## src/rtl/traffic_pkg.sv

```systemverilog
// traffic_pkg: state encoding, light encodings and output decode for the traffic controller
package traffic_pkg;
  typedef enum logic [2:0] {
    NS_GREEN = 3'd0,
    NS_AMBER = 3'd1,
    ALLRED_A = 3'd2,
    EW_GREEN = 3'd3,
    EW_AMBER = 3'd4,
    ALLRED_B = 3'd5,
    PED_WALK = 3'd6,
    FLASH    = 3'd7
  } state_t;
  localparam logic [2:0] RED   = 3'b100;
  localparam logic [2:0] AMBER = 3'b010;
  localparam logic [2:0] GREEN = 3'b001;
  localparam logic [2:0] OFF   = 3'b000;
  function automatic logic [6:0] lights(input state_t s, input logic flash_on);
    case (s)
      NS_GREEN: return {GREEN, RED, 1'b0};
      NS_AMBER: return {AMBER, RED, 1'b0};
      EW_GREEN: return {RED, GREEN, 1'b0};
      EW_AMBER: return {RED, AMBER, 1'b0};
      PED_WALK: return {RED, RED, 1'b1};
      FLASH:    return flash_on ? {AMBER, AMBER, 1'b0} : {OFF, OFF, 1'b0};
      default:  return {RED, RED, 1'b0};
    endcase
  endfunction
endpackage

```

## src/rtl/tl_phase_timer.sv

```systemverilog
// tl_phase_timer: elapsed-tick counter per phase with end-of-phase compare
module tl_phase_timer #(
  parameter int CNT_W = 16
) (
  input  logic             clk,
  input  logic             rst_n,
  input  logic             clr,
  input  logic             tick_en,
  input  logic [CNT_W-1:0] dur,
  output logic [CNT_W-1:0] elapsed,
  output logic             done
);
  assign done = tick_en && elapsed == dur - CNT_W'(1);
  always_ff @(posedge clk or negedge rst_n)
    if (!rst_n) elapsed <= '0;
    else elapsed <= clr ? '0 : tick_en ? elapsed + CNT_W'(1) : elapsed;
endmodule

```

## src/rtl/traffic_light_ctrl.sv

```systemverilog
// traffic_light_ctrl: two-road signal sequencer with pedestrian phase and night flashing
module traffic_light_ctrl
  import traffic_pkg::*;
#(
  parameter int CNT_W          = 16,
  parameter int GREEN_TICS     = 200,
  parameter int MIN_GREEN_TICS = 50,
  parameter int AMBER_TICS     = 30,
  parameter int ALLRED_TICS    = 10,
  parameter int WALK_TICS      = 60,
  parameter int FLASH_TICS     = 20
) (
  input  logic       clk,
  input  logic       rst_n,
  input  logic       tick_en,
  input  logic       ped_req,
  input  logic       night_mode,
  output logic [2:0] ns_light,
  output logic [2:0] ew_light,
  output logic       ped_walk,
  output logic [2:0] state_o
);
  localparam longint LIM = longint'(1) << CNT_W;
  if (GREEN_TICS < 1 || MIN_GREEN_TICS < 1 || AMBER_TICS < 1 || ALLRED_TICS < 1 ||
      WALK_TICS < 1 || FLASH_TICS < 1 || MIN_GREEN_TICS > GREEN_TICS ||
      GREEN_TICS >= LIM || AMBER_TICS >= LIM || ALLRED_TICS >= LIM ||
      WALK_TICS >= LIM || FLASH_TICS >= LIM) begin : g_bad_params
    $fatal(1, "traffic_light_ctrl: illegal timing parameters");
  end
  state_t state, nxt;
  logic flash_on, nxt_flash, ped_pend, ped_ns, pend, cut, adv, done;
  logic [CNT_W-1:0] elapsed, dur;
  assign pend = ped_pend | ped_req;
  assign cut = pend && tick_en && elapsed >= CNT_W'(MIN_GREEN_TICS - 1);
  assign nxt_flash = nxt == FLASH && !(state == FLASH && flash_on);
  assign state_o = state;
  assign dur = state inside {NS_GREEN, EW_GREEN} ? CNT_W'(GREEN_TICS)
             : state inside {NS_AMBER, EW_AMBER} ? CNT_W'(AMBER_TICS)
             : state == PED_WALK ? CNT_W'(WALK_TICS)
             : state == FLASH ? CNT_W'(FLASH_TICS) : CNT_W'(ALLRED_TICS);
  tl_phase_timer #(.CNT_W(CNT_W)) u_timer (
    .clk(clk), .rst_n(rst_n), .clr(adv), .tick_en(tick_en),
    .dur(dur), .elapsed(elapsed), .done(done)
  );
  // adv doubles as the timer clear, including each flash half-period
  always_comb begin
    adv = done;
    nxt = state;
    case (state)
      NS_GREEN: begin adv = done | cut; nxt = NS_AMBER; end
      NS_AMBER: nxt = ALLRED_A;
      ALLRED_A, ALLRED_B: nxt = night_mode ? FLASH : pend ? PED_WALK
                              : state == ALLRED_A ? EW_GREEN : NS_GREEN;
      EW_GREEN: begin adv = done | cut; nxt = EW_AMBER; end
      EW_AMBER: nxt = ALLRED_B;
      PED_WALK: nxt = ped_ns ? NS_GREEN : EW_GREEN;
      default:  nxt = night_mode ? FLASH : ALLRED_B;
    endcase
  end
  always_ff @(posedge clk or negedge rst_n)
    if (!rst_n) begin
      state    <= ALLRED_B;
      flash_on <= 1'b0;
      ped_pend <= 1'b0;
      ped_ns   <= 1'b0;
      ns_light <= RED;
      ew_light <= RED;
      ped_walk <= 1'b0;
    end else begin
      ped_pend <= (state == PED_WALK && adv) ? 1'b0 : pend;
      if (adv) begin
        state    <= nxt;
        flash_on <= nxt_flash;
        if (nxt == PED_WALK) ped_ns <= state == ALLRED_B;
        {ns_light, ew_light, ped_walk} <= lights(nxt, nxt_flash);
      end
    end
endmodule
```

## config.mk

```make
export PLATFORM = ihp-sg13g2
export DESIGN_NAME = traffic_light_ctrl
export DESIGN_NICKNAME = d
export VERILOG_FILES = /design/src/rtl/traffic_pkg.sv /design/src/rtl/tl_phase_timer.sv /design/src/rtl/traffic_light_ctrl.sv
export SDC_FILE = /design/constraint.sdc
export NUM_CORES = 1
export LEC_CHECK = 0
export ABC_AREA = 1
export BUFFER_PORTS_ARGS = -buffer_cell sg13g2_buf_4
export CELL_PAD_IN_SITES_DETAIL_PLACEMENT = 1
export CELL_PAD_IN_SITES_GLOBAL_PLACEMENT = 2
export CORE_MARGIN = 25
export CORE_UTILIZATION = 33
export DETAILED_ROUTE_END_ITERATION = 10
export PLACE_DENSITY_LB_ADDON = 0.1
export SETUP_SLACK_MARGIN = 0.1
export SYNTH_ARGS = -nofsm -noshare
export SYNTH_HDL_FRONTEND = slang
export SYNTH_SLANG_ARGS = --single-unit
```

## constraint.sdc

```tcl
create_clock -name clk -period 1.6 [get_ports clk]
set_input_delay 0.16 -clock clk [delete_from_list [all_inputs] [get_ports clk]]
set_output_delay 0.16 -clock clk [all_outputs]
set_load 0.05 [all_outputs]
```

Yosys cells after proc, flatten, opt, wreduce, memory -nomap -nowiden
Cells that the tools add are included.

word-level totals
  bits in registers = 29
  input port bits = 5
  output and inout bits = 10

cells by class
  add/sub/neg operators = 2
  $lt $le $gt $ge = 1
  equal/unequal tests = 13
  multiplexer cells = 16
  bitwise operators = 2
  reduce and logical (&&, ||, !) cells = 15

operators by type and width
  operator                                                                 count
  7-bit case mux with 6 select lines                                       1
  16-bit two-way mux                                                       2
  3-bit == test (second input constant)                                    7
  6-bit two-way mux                                                        3
  3-bit case mux with 6 select lines                                       1
  16-bit by 1-bit adder with 16-bit output (second input constant)         1
  16-bit == test                                                           1
  16-bit by 6-bit >= comparator with 1-bit output (second input constant)  1
  3-bit by 2-bit == test with 1-bit output (second input constant)         3
  8-bit by 1-bit subtractor with 9-bit output (second input constant)      1
  8-bit two-way mux                                                        1
  3-bit by 1-bit == test with 1-bit output (second input constant)         2
  1-bit logical AND                                                        6
  3-bit zero test                                                          2
  2-bit two-way mux                                                        3
  3-bit two-way mux                                                        2
  2-bit nonzero test                                                       3
  5-bit two-way mux                                                        1
  2-bit OR reduction                                                       2
  1-bit two-way mux                                                        2
  1-bit OR                                                                 2
  2-bit AND reduction                                                      1
  1-bit zero test                                                          1

Depth between registers and ports, before layout
Gate-level depths: netlist (run 1).

  depth after elaboration = 12
  mapped depth = 15

Hierarchy
A second synthesis (run 1) with hierarchy kept.

second synthesis, totals
  cell total of the unflattened synthesis = 292
  area, all modules = 3743.1 sq um

modules (own cells, without submodules)
  module              instances  cells each  area an instance (sq um)  seq. area each (sq um)
  tl_phase_timer      1          174         2153.7                    783.8
  traffic_light_ctrl  1          118         1589.4                    636.9

Worst setup path before layout (run 1)
Ideal clock, no wire load.

  path type = register to register
  from = register state[1], in the netlist state_o[1]
  to = register state[0], in the netlist state_o[0]
  library setup time = 134 ps
  arrival time = 1249 ps
  data required time = 1466 ps
  setup slack = 217 ps
  stages on the path, launching flop included = 14
  cell sequence = dfrbpq_1 -> buf_8 -> inv_4 -> nand3_1 -> buf_4 -> nand3_1 -> nand2_2 -> nand2_2 -> nor2_2 -> nand2_2 -> nand2_2 -> nand2_2 -> buf_4 -> o21ai_1

between the ends
  longest elaborated chain between the ends = 10
  elaborated cells on any way between the ends = 25
  classes of those cells = 1 x add/sub; 8 x eq/ne; 9 x mux; 1 x bitwise; 6 x reduce/logical

ends and longest elaborated chain
  item                                         line                                                RTL
  start, declared                              traffic_light_ctrl.sv:30                            state_t state, nxt;
  start signal, assigned                       traffic_light_ctrl.sv:72                            state <= nxt;
  3-bit == test                                traffic_light_ctrl.sv:40                            : state == FLASH ? CNT_W'(FLASH_TICS) : CNT_W'(ALLRED_TICS);
  5-bit two-way mux                            traffic_light_ctrl.sv:40
  6-bit two-way mux                            traffic_light_ctrl.sv:39                            : state == PED_WALK ? CNT_W'(WALK_TICS)
  6-bit two-way mux                            traffic_light_ctrl.sv:38                            : state inside {NS_AMBER, EW_AMBER} ? CNT_W'(AMBER_TICS)
  8-bit two-way mux                            traffic_light_ctrl.sv:37                            assign dur = state inside {NS_GREEN, EW_GREEN} ? CNT_W'(GREEN_TICS)
  8-bit by 1-bit subtractor with 9-bit output  tl_phase_timer.sv:13                                assign done = tick_en && elapsed == dur - CNT_W'(1);
  16-bit == test                               tl_phase_timer.sv:13
  1-bit logical AND                            tl_phase_timer.sv:13
  1-bit OR                                     traffic_light_ctrl.sv:50, traffic_light_ctrl.sv:54
  1-bit two-way mux                            n/a

Several ways; a longest one is shown, not always the timed one.
A chain may end at the register's enable or synchronous reset.

Final worst setup path (run 1)
  from = register state[1], in the netlist state_o[1]
  to = register u_timer.elapsed[2]

between the ends
  longest elaborated chain between the ends = 11
  elaborated cells on any way between the ends = 20
  classes of those cells = 1 x add/sub; 6 x eq/ne; 6 x mux; 1 x bitwise; 6 x reduce/logical

ends and longest elaborated chain
  item                                                             line                                                RTL
  3-bit == test                                                    traffic_light_ctrl.sv:40
  5-bit two-way mux                                                traffic_light_ctrl.sv:40
  6-bit two-way mux                                                traffic_light_ctrl.sv:39
  6-bit two-way mux                                                traffic_light_ctrl.sv:38
  8-bit two-way mux                                                traffic_light_ctrl.sv:37
  8-bit by 1-bit subtractor with 9-bit output                      tl_phase_timer.sv:13
  16-bit == test                                                   tl_phase_timer.sv:13
  1-bit logical AND                                                tl_phase_timer.sv:13
  1-bit OR                                                         traffic_light_ctrl.sv:50, traffic_light_ctrl.sv:54
  1-bit two-way mux (*)                                            n/a
  16-bit two-way mux / 2-bit nonzero test (equally long branches)  n/a
  end signal, assigned                                             tl_phase_timer.sv:16                                else elapsed <= clr ? '0 : tick_en ? elapsed + CNT_W'(1) : elapsed;
  end, declared                                                    tl_phase_timer.sv:10                                output logic [CNT_W-1:0] elapsed,

Every way passes the cells marked *; elsewhere a longest branch is shown, timed or not.

==> reports/qor.yml, run 1 <==
place:
  place_area_um2: 3350
  buffer_ports.inserted: 14
  place_congestion: 0.486
  place.detailed.hpwl_mm: 5.06
pwr:
  ir_worst_vdd_v: 0.00815
  p_leak_nw: 337
  powerDensity_nw_per_um2: 908
critical_path:
  r2r-end: "u_timer.elapsed[2]"
  crit_path_start_kind: "register"
  reg2reg_from: "state_o[1]"
  cp-end-kind: "register"
  worstSetupPathType: "reg -> reg"
  required_ps: 1700
  worstPathArrival_ps: 1460
  crit_path_max_fanout: 7
  reg2reg_slack_ps: 240
  worst_r2r_path_depth: 12
global_route:
  grt_pass1_wl_mm: 10.6
  grt_max_degree: 9
  grt.total_usage_pct: 4.45
  grt_overflow: 0
  grt_pass1_vias: 1676
  antenna_found_initial: 0
worst_hold_path:
  hold_depth: 3
  min_from: "tick_en"
  min_path_type: "in -> reg"
  hold_end: "ns_light[2]"
cells_and_area:
  utilization_pct: 39.3
  diodes: 0
  area_growth_syn_to_layout_pct: 15.2
  seq_area_um2: 1430
  final_area_um2: 3580
  drive_gt1_share_pct: 22.1
  final_nets: 271
  fillCellCount: 676
  multi_input_area_um2: 1460
sta:
  max_freq_mhz: 733
  rsz0062_at_grt: "true"
  maxSlewHeadroom_pct: 90.1
  worst_pin_slew_ps: 247
  finClkSkew_ps: 10.2
  min_period_over_period_pct: 85.2
  finalMaxSlewViolations: 0
  setup_tns_ps: 0
  timing_hold_violations_final: 0
  finalCriticalPeriod_ps: 1360
  drv_fanout: 0
  finalSetupViolCount: 0
drt:
  drt-vias-per-instance: 5.91
  drt_iter0_drc: 93
  post_drt_wl_per_cell_um: 24.2
  routed_wl_mm: 6.45
  drt.antenna.violating_nets: 0
  drc: 0
  drt_pass1_iterations: 4
  vias: 1578
logic_synthesis:
  ys_warn_count: 1
  synth_most_common_cell: "nand2_1"
  synth_top_area_share_pct: 45.7
  synth_nets: 231
  synth_ff_type: "dfrbpq_1"
  yosysTopAreaCell: "dfrbpq_1"
  synth_seq_area_share_pct: 45.7
  netlist_area_um2: 3110
  syn_avg_cell_area_um2: 13.8
  synth-seq-cells: 29
  yosys-top-cells-area: "dfrbpq_1 (46%), nand2_1 (9.8%), nor2_1 (5.8%), nor3_1 (5.0%), nand3_1 (4.7%)"
  synth_common_cells: "nand2_1 (42), dfrbpq_1 (29), inv_1 (25), nor2_1 (25), nor3_1 (17)"
  syn_inst: 226
  synth_cell_types: 26
clock_network:
  clock-sinks: 29
  cts_made_buffers: 9
  cts-root-buf: "buf_4"
  cts_tree: "built"
  clk_path_buf_depth: 2
  clk_pin_slew_ps: 40
  clkLatencyLatePin_ps: 230
  cts_max_level: 3
run:
  drv_cap: 0
floorplanning:
  rows: 25
  num_io_pins: 15
  core_area_um2: 9120
  start_util_pct: 34.1
  die_height_um: 147
  num_tap_cells: 0
  dieArea_um2: 21600
  dieWidth_um: 147
status:
  status: "finished clean"
critical path, stage by stage (launching register included):
cell      delay, ps
dfrbpq_2        230
buf_8           100
nand2_2          60
nor2_2           90
nand2_1          60
nand2_1          40
nand3_1         110
nor2_2           70
nand2_2          60
a21oi_1         100
buf_2           150
buf_1           110
nor3_1           40
final cells by class:
type | instances | area share, %
repair buffers | 35 | 10.7
multi-input cells | 163 | 40.8
clock buffers | 9 | 3.65
inverters | 28 | 4.51
clock inverters | 3 | 0.456
flip-flops and latches | 29 | 39.8
state kept, by name, summed over array words and instances, names as in the netlist:
signal           count
ew_light             3
flash_on             1
ns_light             3
ped_ns               1
ped_pend             1
ped_walk             1
state_o              3
u_timer.elapsed     16
worst max path at each step:
stage,from,end,slack [ps]
6_report,state_o[1],u_timer.elapsed[2],240
5_1_grt,state_o[1],u_timer.elapsed[0],90
4_1_cts,state_o[1],ns_light[0],120
3_5_place_dp,state_o[1],ns_light[1],110
3_3_place_gp,state_o[1],ns_light[1],90
2_1_floorplan,state_o[1],state_o[0],220
logic make-up (layout without fill, tap and decap cells):
kind of cell    after synthesis  count (layout)  share of synthesized area [%]
compound gates               22              22                           6.42
xor+xnor                      3               3                           1.40
buf+inv                      34              75                           8.17
flops                        29              29                           45.7
simple gates                138             138                           38.3
cells in the final DEF, fill, tap and decap left out, types with 5 or more instances in the layout:
cell,n
a21oi_1,8
nand2_2,14
inv_1,28
nor3_1,15
o21ai_1,13
buf_4,24
nand4_1,6
dfrbpq_1,26
nand3_1,16
nor2_2,6
nor2_1,25
buf_1,16
nor2b_1,5
nand2_1,40
where the power goes:
part           total, mW  internal [mW]  switching, mW
registers           1.46           1.32          0.140
logic               1.39          0.529          0.864
clock network      0.401          0.211          0.189
layer usage:
metal | routed length [um] | track usage, % | up-vias | part of all wire [%]
Metal5 | 0 | 0 | - | 0
Metal4 | 63 | 0.170 | 0 | 0.98
Metal2 | 3780 | 11.6 | 726 | 59
Metal1 | - | - | 833 | -
Metal3 | 2610 | 6.63 | 19 | 40
timing repair:
item / CTS / global route
gates cloned: 0 / 0
gates resized for setup: 3 / 9
setup buffers: 0 / 5
endpoints found under the setup margin: 5 / 18
pin swaps: 0 / 3
hold buffers: 0 / 0
metrics by stage:
step	worst slack, ps	power [mW]	hold slack (ps)	std cells
after floorplan	217	2.41	257	226
after global placement	87.0	2.76	284	250
after detailed placement	107	2.78	285	250
after CTS	122	3.21	134	262
after global routing	94.2	3.50	134	267
final	236	3.25	145	267
Power figures use the tool's default switching activity.
==> run 2: changes to the inputs <==
--- a/config.mk
+++ b/config.mk
@@ -7,6 +7,7 @@
 export LEC_CHECK = 0
 export ABC_AREA = 1
 export BUFFER_PORTS_ARGS = -buffer_cell sg13g2_buf_4
+export CAP_MARGIN = 40
 export CELL_PAD_IN_SITES_DETAIL_PLACEMENT = 1
 export CELL_PAD_IN_SITES_GLOBAL_PLACEMENT = 2
 export CORE_MARGIN = 25
@@ -16,4 +17,5 @@
 export SETUP_SLACK_MARGIN = 0.1
 export SYNTH_ARGS = -nofsm -noshare
 export SYNTH_HDL_FRONTEND = slang
+export SYNTH_HIERARCHICAL = 1
 export SYNTH_SLANG_ARGS = --single-unit
==> run 2 against run 1 <==
Compared with the run above:
- first-iteration DRC count grew 22%
- register-to-register slack got worse by 1300 ps
- utilization grew 11 points
- total power up 29%
- clock-buffer cell count increased by 3
- the flow now finishes with violations (setup timing)
- final cell count grew 74%
- critical path type unchanged
- critical path depth rose by 18
- clock skew is 1.4 ps higher
- die area rose by 13%
- design area increased by 52%
==> reports/qor.yml, run 2 <==
global_route:
  metal3_usage_pct: 8.65
  grt.total_usage_pct: 5.69
  grt_max_degree: 9
  antenna_found_initial: 0
  grtUsagemetal2_pct: 14.8
  busiest_layer: "Metal2"
  grt_overflow: 0
  grt_pass1_wl_mm: 15.3
  grt_pass1_vias: 2458
  use_metal4_pct: 0.0566
logic_synthesis:
  synth_ff_type: "dfrbpq_1"
  synth_most_common_cell: "nand2_1"
  ys_warn_count: 4
  yosysTopAreaCell: "dfrbpq_1"
  synth_comb_area_leader: "simple AND/OR/NAND/NOR gates"
  synth_common_cells: "nand2_1 (68), inv_1 (36), nor2_1 (33)"
  syn_avg_cell_area_um2: 12.8
  synth_compound_area_share_pct: 4.02
  syn_inst: 292
  netlist_area_um2: 3740
  synthSimpleGateAreaFrac_pct: 44.1
  synth_seq_area_share_pct: 38.0
  synth-seq-cells: 29
  synth_cell_types: 29
  synth_top_area_share_pct: 38.0
  synthMuxAreaShare_pct: 0
  synth-xor-area-share_pct: 6.20
  yosys-top-cells-area: "dfrbpq_1 (38%), nand2_1 (13%), nor2_1 (6.4%), xnor2_1 (5.8%), inv_1 (5.2%)"
critical_path:
  cp-end-kind: "register"
  path_buf_inv: 23
  crit_path_max_fanout: 6
  crit_path_start_kind: "register"
  cp_slowest_cell: "dfrbpq_2"
  critPathMaxStageDelay_ps: 240
  worstPathArrival_ps: 2740
  cpMostUsedCell: "buf_1"
  required_ps: 1710
  worstSetupPathType: "reg -> reg"
  critPathTopFamily: "buffers and inverters"
cells_and_area:
  fin_cells: 464
  largest_reg_flops: 16
  seq_area_um2: 1430
  fillCellCount: 817
  area_growth_syn_to_layout_pct: 45.1
  largest-register: "u_timer/elapsed"
  final_area_um2: 5430
  mostFrequentLayoutCells: "buf_1 (96), nand2_1 (59), inv_1 (35), nor2_1 (30), dfrbpq_1 (26)"
  multi_input_area_um2: 2160
  drive_gt1_share_pct: 26.1
  final_common_cell: "buf_1"
  diodes: 0
  utilization_pct: 50.4
  final_nets: 465
sta:
  rsz0062_at_grt: "true"
  finClkSkew_ps: 11.6
  whs_ps: 138
  finalMaxSlewViolations: 0
  finalSetupViolCount: 29
  setup_tns_ps: -28210
  maxSlewHeadroom_pct: 90.1
  min_period_over_period_pct: 164
  worst_pin_slew_ps: 249
  setup_ws_ps: -1030
  timing_hold_violations_final: 0
  drv_fanout: 0
  max_freq_mhz: 380
  finalCriticalPeriod_ps: 2630
drt:
  drt-vias-per-instance: 5.07
  post_drt_wl_per_cell_um: 21.6
  routed_wl_mm: 10.0
  routed-wl-metal3_mm: 4.04
  drt.antenna.violating_nets: 0
  vias: 2351
  drt_pass1_iterations: 4
  wl_metal2_mm: 5.47
  drc: 0
  wl_metal4_um: 496
  drt_iter0_drc: 113
worst_hold_path:
  min_path_type: "in -> async"
floorplanning:
  die_height_um: 157
  dieWidth_um: 157
  num_io_pins: 15
  dieArea_um2: 24500
  start_util_pct: 34.7
  num_tap_cells: 0
  core_area_um2: 10800
  rows: 27
run:
  drv_cap: 0
pwr:
  powerDensity_nw_per_um2: 770
  ir_worst_vdd_v: 0.00775
  p_leak_nw: 313
  finalPower_mw: 4.18
clock_network:
  cts_max_level: 3
  clock-sinks: 29
  clk_path_buf_depth: 2
  cts-root-buf: "buf_4"
  clkLatencyLatePin_ps: 230
  cts_made_buffers: 9
  cts_tree: "built"
  clk_pin_slew_ps: 50
place:
  place_congestion: 0.458
  post-place-ws_ps: -699
  place_area_um2: 4650
  buffer_ports.inserted: 14
  place.detailed.hpwl_mm: 6.37
  place_inst: 382
status:
  violations: "setup timing"
  status: "complete, but fails checks"
[run 2: cell count changes after synthesis, sizes merged, moves of 3 or more]
cell    before  now
nand2b       1    5
a21oi        9    5
nand2       54   80
xnor2        3   15
nand3       16   20
nor3        18   24
nor2        31   43
buf          6    3
inv         28   39
[run 2: final timing paths]
path / start / endpoint / slack [ps] / depth (start not counted)
max: state_o[0] / u_timer/elapsed[8] / -1030 / 30
min: rst_n / u_timer/elapsed[9] / 140 / 1
max reg2reg: state_o[0] / u_timer/elapsed[8] / -1030 / 30
min reg2reg: ew_light[1] / ew_light[1] / 300 / 2
max in group asynchronous: rst_n / ped_pend / 1140 / 2
min in group clk: ped_req / ped_pend / 160 / 3
[run 2: where the power goes]
| group | switching [mW] | total, mW | internal, mW |
|---|---|---|---|
| clock network | 0.221 | 0.454 | 0.233 |
| logic | 1.28 | 2.31 | 1.04 |
| registers | 0.120 | 1.42 | 1.30 |
| total | 1.62 | 4.18 | 2.56 |
[run 2: logic make-up (layout without fill, tap and decap cells)]
group,Yosys count,after routing
AO/OA/AOI/OAI,16,16
XOR/XNOR,16,16
buffers and inverters,42,192
flip-flops,29,29
other,1,23
AND/OR/NAND/NOR,188,188
[run 2: cell type report]
type,instances,share of cell area [%]
Timing Repair Buffer,138,23.1
Sequential cell,29,26.3
Inverter,39,4.81
Tie cell,23,3.07
Clock inverter,3,0.301
Multi-Input combinational cell,220,39.7
Clock buffer,12,2.81
[run 2: repair_timing]
action,in CTS,in global routing
setup buffers,58,9
endpoints found under the setup margin,29,29
pin swaps,10,9
gates resized for setup,5,34
hold buffers,0,0
[run 2: per-layer routing]
layer   up-vias  share of wire, %
Metal5        -                 0
Metal4        0               5.0
Metal3       59                40
Metal2     1029                55
Metal1     1263                 -
==> run 3: changes to the inputs <==
--- a/config.mk
+++ b/config.mk
@@ -14,6 +14,7 @@
 export CORE_UTILIZATION = 33
 export DETAILED_ROUTE_END_ITERATION = 10
 export PLACE_DENSITY_LB_ADDON = 0.1
+export RECOVER_POWER = 50
 export SETUP_SLACK_MARGIN = 0.1
 export SYNTH_ARGS = -nofsm -noshare
 export SYNTH_HDL_FRONTEND = slang
==> run 3 against run 2 <==
Compared with the run above:
- wire length grew 0.21%
- critical path depth did not move
- final cell count did not move
- fmax up 0.20%
- the run still ends with setup timing unresolved
==> reports/qor.yml, run 3 (synthesized netlist as in run 2, its figures left out) <==
critical_path:
  critPathMaxStageDelay_ps: 230
  required_ps: 1710
  cpMostUsedCell: "buf_1"
  crit_path_start_kind: "register"
  worstPathArrival_ps: 2740
  cp-end-kind: "register"
  cp_slowest_cell: "dfrbpq_2"
  worstSetupPathType: "reg -> reg"
  crit_path_max_fanout: 6
drt:
  wl_metal2_mm: 5.58
  wl_metal4_um: 395
  drt_iter0_drc: 109
  drt.antenna.violating_nets: 0
  vias: 2369
  drt_pass1_iterations: 4
  drt-vias-per-instance: 5.11
  routed-wl-metal3_mm: 4.05
  drc: 0
  routed_wl_mm: 10.0
  post_drt_wl_per_cell_um: 21.6
worst_hold_path:
  min_path_type: "in -> reg"
sta:
  rsz0062_at_grt: "true"
  whs_ps: 162
  drv_fanout: 0
  min_period_over_period_pct: 164
  finalCriticalPeriod_ps: 2630
  max_freq_mhz: 381
  finClkSkew_ps: 10.0
  finalMaxSlewViolations: 0
  setup_ws_ps: -1030
  setup_tns_ps: -28060
  worst_pin_slew_ps: 249
  finalSetupViolCount: 29
  timing_hold_violations_final: 0
  maxSlewHeadroom_pct: 90.1
global_route:
  antenna_found_initial: 0
  grt_max_degree: 9
  grt_pass1_vias: 2458
  grt_overflow: 0
  grt.total_usage_pct: 5.69
  grt_pass1_wl_mm: 15.3
cells_and_area:
  area_growth_syn_to_layout_pct: 44.9
  fin_cells: 464
  diodes: 0
  largest_reg_flops: 16
  mostFrequentLayoutCells: "buf_1 (97), nand2_1 (59), inv_1 (35), nor2_1 (30), dfrbpq_1 (26)"
  final_common_cell: "buf_1"
  largest-register: "u_timer/elapsed"
  final_nets: 465
  drive_gt1_share_pct: 25.9
  final_area_um2: 5420
  utilization_pct: 50.3
  fillCellCount: 818
pwr:
  powerDensity_nw_per_um2: 771
  ir_worst_vdd_v: 0.00775
  p_leak_nw: 314
  finalPower_mw: 4.18
place:
  buffer_ports.inserted: 14
  place_congestion: 0.458
  post-place-ws_ps: -699
  place_inst: 382
  place_area_um2: 4650
  place.detailed.hpwl_mm: 6.37
status:
  violations: "setup timing"
  status: "complete, but fails checks"
clock_network:
  clock-sinks: 29
  cts_made_buffers: 9
  cts_hold_buf: 0
  clk_path_buf_depth: 2
  clk_pin_slew_ps: 40
  cts_tree: "built"
  cts-root-buf: "buf_4"
  clkLatencyLatePin_ps: 230
  cts_max_level: 3
floorplanning:
  die_height_um: 157
  core_area_um2: 10800
  dieArea_um2: 24500
  dieWidth_um: 157
  num_io_pins: 15
  start_util_pct: 34.7
  rows: 27
  num_tap_cells: 0
run:
  drv_cap: 0
## run 3: cell types whose count changed in the layout (fill, tap and decap cells not counted)
cell,change
buf_1,+1
buf_4,-1
## run 3: worst max-delay path, delay by kind of cell (launching register included)
kind | cells | cell delay [ps]
flops | 1 | 230
buf+inv | 23 | 1690
simple gates | 7 | 570
## run 3: power by group
part	internal, mW	total [mW]	switching [mW]
combinational	1.03	2.31	1.28
sequential	1.30	1.41	0.119
clock	0.233	0.453	0.220
## run 3: per-layer routing
metal / up-vias / GRT usage [%] / part of all wire [%]
Metal1: 1263 / - / -
Metal2: 1048 / 14.8 / 56
Metal3: 58 / 8.65 / 40
Metal4: 0 / 0.0566 / 3.9
Metal5: - / 0 / 0
## run 3: final timing paths
path / startpoint / to / slack [ps] / depth (start not counted)
min reg2reg: ew_light[1] / ew_light[1] / 300 / 2
max reg2reg: state_o[0] / u_timer/elapsed[8] / -1030 / 30
min: ped_req / ped_pend / 160 / 3
max: state_o[0] / u_timer/elapsed[8] / -1030 / 30
max in group asynchronous: rst_n / ped_pend / 1010 / 2
min in group asynchronous: rst_n / u_timer/elapsed[9] / 260 / 1
## run 3: final cells by class
class | instances | area (um^2) | share of cell area [%]
timing repair buffer | 138 | 1240 | 23.0
tie | 23 | 167 | 3.08
multi-input combinational | 220 | 2160 | 39.7
inverter | 39 | 261 | 4.82
clock inverter | 3 | 16.3 | 0.301
clock buffer | 12 | 152 | 2.81
sequential | 29 | 1430 | 26.3
## run 3: what timing repair did
action                                  in CTS  in global routing
pin swaps                                   10                  9
endpoints found under the setup margin      29                 29
setup buffers                               58                  9
gates resized for setup                      5                 34
